### src/rtl/regfile_wb_arbiter_if.sv
// Write-back bus for regfile_wb_arbiter.
// Purpose: bundles the two result handshakes (ALU port A, LSU port B),
//   the registered regfile write port, the two forward query ports and idle.
// Ports (signals):
//   a_valid/a_ready/a_rd/a_data   ALU result handshake
//   b_valid/b_ready/b_rd/b_data   LSU result handshake
//   wen/waddr/wdata               regfile write port (registered)
//   qN_addr/qN_hit/qN_data        forward queries, N = 1,2
//   idle                          nothing pending anywhere
// Modports: master = result producers / decode side, slave = the arbiter.
interface regfile_wb_arbiter_if #(
  parameter int XLEN = 64,
  parameter int AW   = 5
);
  logic            a_valid;
  logic            a_ready;
  logic [AW-1:0]   a_rd;
  logic [XLEN-1:0] a_data;
  logic            b_valid;
  logic            b_ready;
  logic [AW-1:0]   b_rd;
  logic [XLEN-1:0] b_data;
  logic            wen;
  logic [AW-1:0]   waddr;
  logic [XLEN-1:0] wdata;
  logic [AW-1:0]   q1_addr;
  logic            q1_hit;
  logic [XLEN-1:0] q1_data;
  logic [AW-1:0]   q2_addr;
  logic            q2_hit;
  logic [XLEN-1:0] q2_data;
  logic            idle;

  modport master (
    output a_valid, a_rd, a_data, b_valid, b_rd, b_data, q1_addr, q2_addr,
    input  a_ready, b_ready, wen, waddr, wdata, q1_hit, q1_data, q2_hit, q2_data, idle
  );

  modport slave (
    input  a_valid, a_rd, a_data, b_valid, b_rd, b_data, q1_addr, q2_addr,
    output a_ready, b_ready, wen, waddr, wdata, q1_hit, q1_data, q2_hit, q2_data, idle
  );
endinterface

### src/rtl/regfile_wb_arbiter.sv
// regfile_wb_arbiter
// Purpose: write-back side of the integer register file. ALU (A) and LSU (B)
//   results are captured in one-entry holding buffers, arbitrated oldest-first
//   and written through a registered single write port. Pending values are
//   forwarded to two query ports so decode never sees a stale register.
// Ports:
//   clk   single clock, all state on posedge
//   rst   synchronous reset, active-high
//   bus   regfile_wb_arbiter_if.slave (handshakes, write port, queries, idle)
module regfile_wb_arbiter #(
  parameter int XLEN = 64,
  parameter int AW   = 5
) (
  input logic                  clk,
  input logic                  rst,
  regfile_wb_arbiter_if.slave  bus
);

  typedef struct packed {
    logic            v;
    logic [AW-1:0]   rd;
    logic [XLEN-1:0] data;
  } hold_t;

  hold_t           ha;
  hold_t           hb;
  logic            b_older;
  logic            grant_a;
  logic            grant_b;
  logic            load_a;
  logic            load_b;
  logic            wen_q;
  logic [AW-1:0]   waddr_q;
  logic [XLEN-1:0] wdata_q;
  logic [XLEN:0]   fwd1;
  logic [XLEN:0]   fwd2;

  // Forward lookup returning {hit, data}. When both buffers match, the
  // younger one wins; the output stage is older than anything still buffered.
  function automatic logic [XLEN:0] fwd(
    input logic [AW-1:0]   addr,
    input hold_t           a,
    input hold_t           b,
    input logic            bold,
    input logic            w,
    input logic [AW-1:0]   wa,
    input logic [XLEN-1:0] wd
  );
    logic a_hit;
    logic b_hit;
    a_hit = a.v && (a.rd == addr);
    b_hit = b.v && (b.rd == addr);
    fwd   = '0;
    if (addr != '0) begin
      if (a_hit && b_hit)        fwd = {1'b1, bold ? a.data : b.data};
      else if (a_hit)            fwd = {1'b1, a.data};
      else if (b_hit)            fwd = {1'b1, b.data};
      else if (w && (wa == addr)) fwd = {1'b1, wd};
    end
  endfunction

  always_comb begin
    grant_a = ha.v && (!hb.v || !b_older);
    grant_b = hb.v && (!ha.v || b_older);
  end

  // A granted buffer drains this cycle, so it can take a new result at once.
  assign bus.a_ready = !rst && (!ha.v || grant_a);
  assign bus.b_ready = !rst && (!hb.v || grant_b);

  // Results for x0 complete the handshake but are never stored.
  assign load_a = bus.a_valid && bus.a_ready && (bus.a_rd != '0);
  assign load_b = bus.b_valid && bus.b_ready && (bus.b_rd != '0);

  always_ff @(posedge clk) begin
    if (rst) begin
      ha      <= '0;
      hb      <= '0;
      b_older <= 1'b0;
      wen_q   <= 1'b0;
      waddr_q <= '0;
      wdata_q <= '0;
    end else begin
      if (load_a)       ha   <= {1'b1, bus.a_rd, bus.a_data};
      else if (grant_a) ha.v <= 1'b0;

      if (load_b)       hb   <= {1'b1, bus.b_rd, bus.b_data};
      else if (grant_b) hb.v <= 1'b0;

      // The buffer that stays put is older than one that loads; a tie
      // (both loading together) is resolved in favour of B.
      if (load_a && (load_b || (hb.v && !grant_b)))
        b_older <= 1'b1;
      else if (load_b && ha.v && !grant_a)
        b_older <= 1'b0;

      wen_q <= grant_a || grant_b;
      if (grant_a) begin
        waddr_q <= ha.rd;
        wdata_q <= ha.data;
      end else if (grant_b) begin
        waddr_q <= hb.rd;
        wdata_q <= hb.data;
      end
    end
  end

  always_comb begin
    fwd1 = fwd(bus.q1_addr, ha, hb, b_older, wen_q, waddr_q, wdata_q);
    fwd2 = fwd(bus.q2_addr, ha, hb, b_older, wen_q, waddr_q, wdata_q);
  end

  assign bus.q1_hit  = fwd1[XLEN];
  assign bus.q1_data = fwd1[XLEN-1:0];
  assign bus.q2_hit  = fwd2[XLEN];
  assign bus.q2_data = fwd2[XLEN-1:0];

  assign bus.wen   = wen_q;
  assign bus.waddr = waddr_q;
  assign bus.wdata = wdata_q;
  assign bus.idle  = !ha.v && !hb.v && !wen_q;

endmodule
### src/flat_wrapper.sv
// flat-port wrapper written by rule: the top's interface ports become plain ports
module regfile_wb_arbiter_flat 
#(
  parameter int XLEN = 64,
  parameter int AW   = 5
)
  (clk, rst, bus_a_valid, bus_a_rd, bus_a_data, bus_b_valid, bus_b_rd, bus_b_data, bus_q1_addr, bus_q2_addr, bus_a_ready, bus_b_ready, bus_wen, bus_waddr, bus_wdata, bus_q1_hit, bus_q1_data, bus_q2_hit, bus_q2_data, bus_idle);
  regfile_wb_arbiter_if #(.XLEN(XLEN), .AW(AW)) bus_i ();
  input logic clk;
  input logic rst;
  input wire logic [$bits(bus_i.a_valid)-1:0] bus_a_valid;
  input wire logic [$bits(bus_i.a_rd)-1:0] bus_a_rd;
  input wire logic [$bits(bus_i.a_data)-1:0] bus_a_data;
  input wire logic [$bits(bus_i.b_valid)-1:0] bus_b_valid;
  input wire logic [$bits(bus_i.b_rd)-1:0] bus_b_rd;
  input wire logic [$bits(bus_i.b_data)-1:0] bus_b_data;
  input wire logic [$bits(bus_i.q1_addr)-1:0] bus_q1_addr;
  input wire logic [$bits(bus_i.q2_addr)-1:0] bus_q2_addr;
  output wire logic [$bits(bus_i.a_ready)-1:0] bus_a_ready;
  output wire logic [$bits(bus_i.b_ready)-1:0] bus_b_ready;
  output wire logic [$bits(bus_i.wen)-1:0] bus_wen;
  output wire logic [$bits(bus_i.waddr)-1:0] bus_waddr;
  output wire logic [$bits(bus_i.wdata)-1:0] bus_wdata;
  output wire logic [$bits(bus_i.q1_hit)-1:0] bus_q1_hit;
  output wire logic [$bits(bus_i.q1_data)-1:0] bus_q1_data;
  output wire logic [$bits(bus_i.q2_hit)-1:0] bus_q2_hit;
  output wire logic [$bits(bus_i.q2_data)-1:0] bus_q2_data;
  output wire logic [$bits(bus_i.idle)-1:0] bus_idle;
  assign bus_i.a_valid = bus_a_valid;
  assign bus_i.a_rd = bus_a_rd;
  assign bus_i.a_data = bus_a_data;
  assign bus_i.b_valid = bus_b_valid;
  assign bus_i.b_rd = bus_b_rd;
  assign bus_i.b_data = bus_b_data;
  assign bus_i.q1_addr = bus_q1_addr;
  assign bus_i.q2_addr = bus_q2_addr;
  assign bus_a_ready = bus_i.a_ready;
  assign bus_b_ready = bus_i.b_ready;
  assign bus_wen = bus_i.wen;
  assign bus_waddr = bus_i.waddr;
  assign bus_wdata = bus_i.wdata;
  assign bus_q1_hit = bus_i.q1_hit;
  assign bus_q1_data = bus_i.q1_data;
  assign bus_q2_hit = bus_i.q2_hit;
  assign bus_q2_data = bus_i.q2_data;
  assign bus_idle = bus_i.idle;
  regfile_wb_arbiter #(.XLEN(XLEN), .AW(AW)) u_core (.clk(clk), .rst(rst), .bus(bus_i));
endmodule
### config.mk
export PLATFORM = asap7
export DESIGN_NAME = regfile_wb_arbiter_flat
export DESIGN_NICKNAME = d
export VERILOG_FILES = /design/src/rtl/regfile_wb_arbiter_if.sv /design/src/rtl/regfile_wb_arbiter.sv /design/src/flat_wrapper.sv
export SDC_FILE = /design/constraint.sdc
export NUM_CORES = 1
export LEC_CHECK = 0
export BUFFER_PORTS_ARGS = -buffer_cell BUFx2_ASAP7_75t_R
export CORE_ASPECT_RATIO = 1.1
export CORE_MARGIN = 1.2
export CORE_UTILIZATION = 58
export CORNER = WC
export DETAILED_ROUTE_END_ITERATION = 6
export PLACE_DENSITY_LB_ADDON = 0.1
export SYNTH_ARGS = -nofsm -noshare
export SYNTH_HDL_FRONTEND = slang
export SYNTH_SLANG_ARGS = --single-unit
### constraint.sdc
# times in ps, capacitances in fF
create_clock -name clk -period 510 [get_ports clk]
set_clock_uncertainty 10 [all_clocks]
set_input_delay 51 -clock clk [delete_from_list [all_inputs] [get_ports clk]]
set_output_delay 51 -clock clk [all_outputs]
set_load 0.5 [all_outputs]
Yosys cells after proc, flatten, opt, wreduce, memory -nomap -nowiden
Cells that the tools add are included.
{ "totals": {"output_inout_bits": 203, "register_bits": 211, "input_bits": 152, "word_cells": 80} }
{ "op_classes": {"reduce_logical": 43, "mux": 21, "eq_ne": 6} }
{ "ops": {"columns": ["operator", "n"], "rows": [
  ["65-bit 2-to-1 mux", 10],
  ["64-bit 2-to-1 mux", 3],
  ["5-bit equality test", 6],
  ["1-bit logical AND", 22],
  ["5-bit nonzero test", 4],
  ["5-bit 2-to-1 mux", 2],
  ["2-bit nonzero test", 4],
  ["1-bit logical NOT", 7],
  ["1-bit logical OR", 6],
  ["1-bit 2-to-1 mux", 6]
]} }

Depth between registers and ports, before layout
{ "depth": {"ltp_word": 11, "depth_mapped": 9, "ltp_nobuf": 5} }

Worst setup path before layout
Ideal clock, no wire load.
{ "synth_path": {"kind": "register -> output", "from": "reg u_core.ha[67] in the netlist's numbering", "to": "out bus_q1_data[58]", "path_buffers": 2, "t_arrival_ps": 423.6, "path_slack_ps": 25.4, "required_time_ps": 449.0, "path_stages_with_launch": 8, "path_cell_list": "DFFHQNx1 XNOR2x1 OR4x2 NOR2x1 BUFx3 BUFx2 OA211x2 AOI211x1"} }
{ "synth_via": {"elab_chain_cells": 5} }
{ "synth_rtl": {"columns": ["item", "line_no", "text"], "rows": [
  ["start, declared", "regfile_wb_arbiter.sv:25", "hold_t ha;"],
  ["start signal, assigned", "regfile_wb_arbiter.sv:84", "if (load_a) ha <= {1'b1, bus.a_rd, bus.a_data};"],
  ["5-bit equality test (*)", "regfile_wb_arbiter.sv:51", "a_hit = a.v && (a.rd == addr);"],
  ["1-bit logical AND (*)", "regfile_wb_arbiter.sv:51", null],
  ["65-bit 2-to-1 mux / 1-bit logical AND (equally long branches)", "regfile_wb_arbiter.sv:56, regfile_wb_arbiter.sv:55", null],
  ["65-bit 2-to-1 mux (*)", "regfile_wb_arbiter.sv:55", "if (a_hit && b_hit) fwd = {1'b1, bold ? a.data : b.data};"],
  ["65-bit 2-to-1 mux (*)", "regfile_wb_arbiter.sv:54", "if (addr != '0) begin"],
  ["end, declared", "flat_wrapper.sv:25", "output wire logic [$bits(bus_i.q1_data)-1:0] bus_q1_data;"]
]} }
Every way passes the cells marked *; elsewhere a longest branch is shown, timed or not.

Worst setup path after layout
{ "layout_path": {"from": "reg u_core.ha[67] in the netlist's numbering", "to": "out bus_q1_data[15]"} }
Same word-level chain as after synthesis.

==> flow_metrics.env <==
export IMPL_cellLeakagePower_nw=4240
export IMPL_wl_m4_mm=1.37
export IMPL_gp_congestion=0.592
export IMPL_syn_nets=2213
export IMPL_whs_ps=8.27
export IMPL_violations="setup timing"
export IMPL_cp_cell_sequence="XNOR2x1 -> OR4x2 -> BUFx6f -> OR3x1 -> OA211x2 -> AOI211x1 -> BUFx2"
export IMPL_fin_cells=2734
export IMPL_diodes=0
export IMPL_ys_ff_latch=211
export IMPL_h_tree_depth=1
export IMPL_dr_wl_m3_mm=3.90
export IMPL_ir_drop_v=0.00285
export IMPL_yosysWarnings=1
export IMPL_place_ws_ps=-20.0
export IMPL_setup_viol=130
export IMPL_grt_pass1_vias=21200
export IMPL_p_total_mw=1.18
export IMPL_synth_cell_types=37
export IMPL_dpl_cell_count=2410
export IMPL_p_per_area_nw_per_um2=3980
export IMPL_rows=79
export IMPL_dp_hpwl_mm=5.21
export IMPL_start_kind="flop"
export IMPL_cts_root_buf="BUFx8"
export IMPL_syn_area_um2=246
export IMPL_critPathKind="flop to output pin"
export IMPL_rsz0062_at_grt="true"
export IMPL_critical_path_max_fanout=27
export IMPL_drtIter0Drc=575
export IMPL_cts_buffers_inserted=15
export IMPL_setup_slack_ps=-148
export IMPL_cts_sinks=211
export IMPL_fillers=2117
export IMPL_antenna_left=0
export IMPL_num_vias=23400
export IMPL_multiInputGateArea_um2=156
export IMPL_ios=355
export IMPL_die_w_um=22.0
export IMPL_hold_viol_final=0
export IMPL_slowest_stage="DFFHQNx1"
export IMPL_crit_family="simple AND/OR/NAND/NOR gates"
export IMPL_post_drt_wl_per_cell_um=2.96
export IMPL_core_area_um2=417
export IMPL_maxCapViolations=0
export IMPL_die_area_um2=529
export IMPL_io_buffers=354
export IMPL_drive_above_1_share_pct=51.0
export IMPL_wl_mm=8.09
export IMPL_arrival_ps=597
export IMPL_finalMaxSlewViolations=0
export IMPL_worstMarginPinSlew_ps=270
export IMPL_max_slew_margin_rel_pct=15.7
export IMPL_avgSynthCellArea_um2=0.119
export IMPL_area_growth_pct=20.7
export IMPL_required_ps=449
export IMPL_track_usage_pct=17.5
export IMPL_synth_top_cell_by_area="DFFHQNx1"
export IMPL_clk_pin_slew_ps=23
export IMPL_end_kind="output pin"
export IMPL_async_flop_share_pct=0
export IMPL_fin_crit_ps=658
export IMPL_grt_overflow=0
export IMPL_synth_top_cell_area_share_pct=25.0
export IMPL_grt_pass1_wl_mm=11.9
export IMPL_postLayoutCoreUtil_pct=71.2
export IMPL_viasPerCell=8.55
export IMPL_start_util_pct=59.0
export IMPL_status="finished with violations"
export IMPL_critPathBufInv=2
export IMPL_grt_max_degree=74
export IMPL_seq_area_um2=61.6
export IMPL_ys_top_cells_by_area="DFFHQNx1 25%, OA21x2 14%, AOI211x1 9.1%"
export IMPL_synth_most_common_cell="OA21x2"
export IMPL_finalCritPeriodShare_pct=129
export IMPL_synthTopCellsByCount="327 x OA21x2, 253 x BUFx2, 211 x DFFHQNx1"
export IMPL_nets=2721
export IMPL_clock_path_buffers=3
export IMPL_wl_m2_mm=2.53
export IMPL_first_pass_iters=4
export IMPL_clkLatencyLatePin_ps=120
export IMPL_die_h_um=24.0
export IMPL_synth_flop_cell="DFFHQNx1"
export IMPL_remaining_drc_errors=0
export IMPL_fmax_mhz=1520
export IMPL_synthCells=2061
export IMPL_hold_class="primary input to flop"
export IMPL_critPathMaxStageDelay_ps=105
export IMPL_cts_tree="built"
export IMPL_ys_seq_area_share_pct=25.0
[through the flow]
stage	setup TNS, ps	instance area, um^2
2_1_floorplan	0	246
3_3_place_gp	-698	267
3_5_place_dp	-1108	267
4_1_cts	-17348	295
5_1_grt	-19361	297
6_report	-17809	297
[per-layer routing]
layer  global-route usage (%)  vias up  share of wire (%)
M4                       5.57      331                 17
M2                       39.5    12200                 31
M1                          -     8367                  -
M3                       36.0     2486                 48
M5                       3.73        2                3.5
M6                          0        0                  0
M7                          0        -                  0
[worst paths after layout]
check                                         start                           endpoint  slack (ps)  cells after the start
hold / removal                        bus_a_data[9]          u_core.ha[9]$_SDFFE_PP0P_           8                      4
setup reg to reg        u_core.b_older$_SDFFE_PP0P_         u_core.ha[32]$_SDFFE_PP0P_          14                      8
setup / recovery         u_core.ha[67]$_SDFFE_PP0P_                    bus_q1_data[15]        -148                      7
hold reg to reg   u_core.bus.wdata[18]$_SDFFE_PP0P_  u_core.bus.wdata[18]$_SDFFE_PP0P_          98                      2
[power by group]
part           internal (mW)  switching (mW)  total (mW)
Combinational          0.185           0.159       0.347
Clock                  0.185           0.152       0.337
Sequential             0.437          0.0608       0.498
Total                  0.806           0.372        1.18
[flip-flops by register name, indices dropped and copies added (netlist names)]
| signal | flops |
|---|---|
| u_core.hb | 70 |
| u_core.ha | 70 |
| u_core.b_older | 1 |
| u_core.bus.wdata | 64 |
| u_core.bus.wen | 1 |
| u_core.bus.waddr | 5 |
[worst register-to-register path: cells and delay by family, from the launching register on]
| kind | cells | stage delay [ps] |
|---|---|---|
| buffers and inverters | 3 | 163 |
| DFF | 1 | 128 |
| and+or+nand+nor | 3 | 125 |
| AOI/OAI and AO/OA | 2 | 60 |
[final cells by class]
type / count / share of cell area, %
well taps: 158 / 1.55
clock inverters: 3 / 0.0982
inverters: 75 / 1.11
repair buffers: 800 / 22.2
multi-input cells: 1466 / 52.4
flip-flops and latches: 211 / 20.7
clock buffers: 21 / 1.90
[cells in the final DEF, fill, tap and decap left out, types with 2 or more instances in the layout]
| cell type | count |
|---|---|
| BUFx2 | 654 |
| OA21x2 | 327 |
| DFFHQNx1 | 210 |
| OR3x1 | 196 |
| NAND2x1 | 143 |
| OAI21x1 | 140 |
| AND3x1 | 133 |
| AO21x1 | 131 |
| AOI211x1 | 128 |
| INVx1 | 74 |
| AO32x1 | 70 |
| AND2x2 | 68 |
| OA211x2 | 65 |
| BUFx3 | 65 |
| BUFx6f | 56 |
| XNOR2x1 | 14 |
| BUFx16f | 12 |
| BUFx5 | 9 |
| XOR2x2 | 8 |
| BUFx12f | 8 |
| NOR2x1 | 6 |
| BUFx10 | 6 |
| AOI21x1 | 5 |
| OR2x2 | 4 |
| XNOR2x2 | 4 |
| BUFx8 | 4 |
| NOR2x2 | 3 |
| OR4x1 | 3 |
| OR5x1 | 3 |
| BUFx4f | 3 |
| BUFx4 | 3 |
| OR4x2 | 2 |
| INVx3 | 2 |
| OR2x6 | 2 |
[timing repair]
action / in CTS / in global routing
endpoints found under the hold margin: 141 / 0
gates cloned: 1 / 3
setup endpoints to repair: 130 / 137
hold buffers: 293 / 0
pin swaps: 4 / 6
setup buffers: 1 / 2
resized for setup: 48 / 35
[logic make-up after synthesis]
group | Yosys count | share of synthesized area (%)
flip-flops | 211 | 25.0
buffers and inverters | 385 | 11.8
AND/OR/NAND/NOR | 568 | 20.5
AO/OA/AOI/OAI | 871 | 40.9
XOR/XNOR | 26 | 1.78
Power figures use the tool's default switching activity.
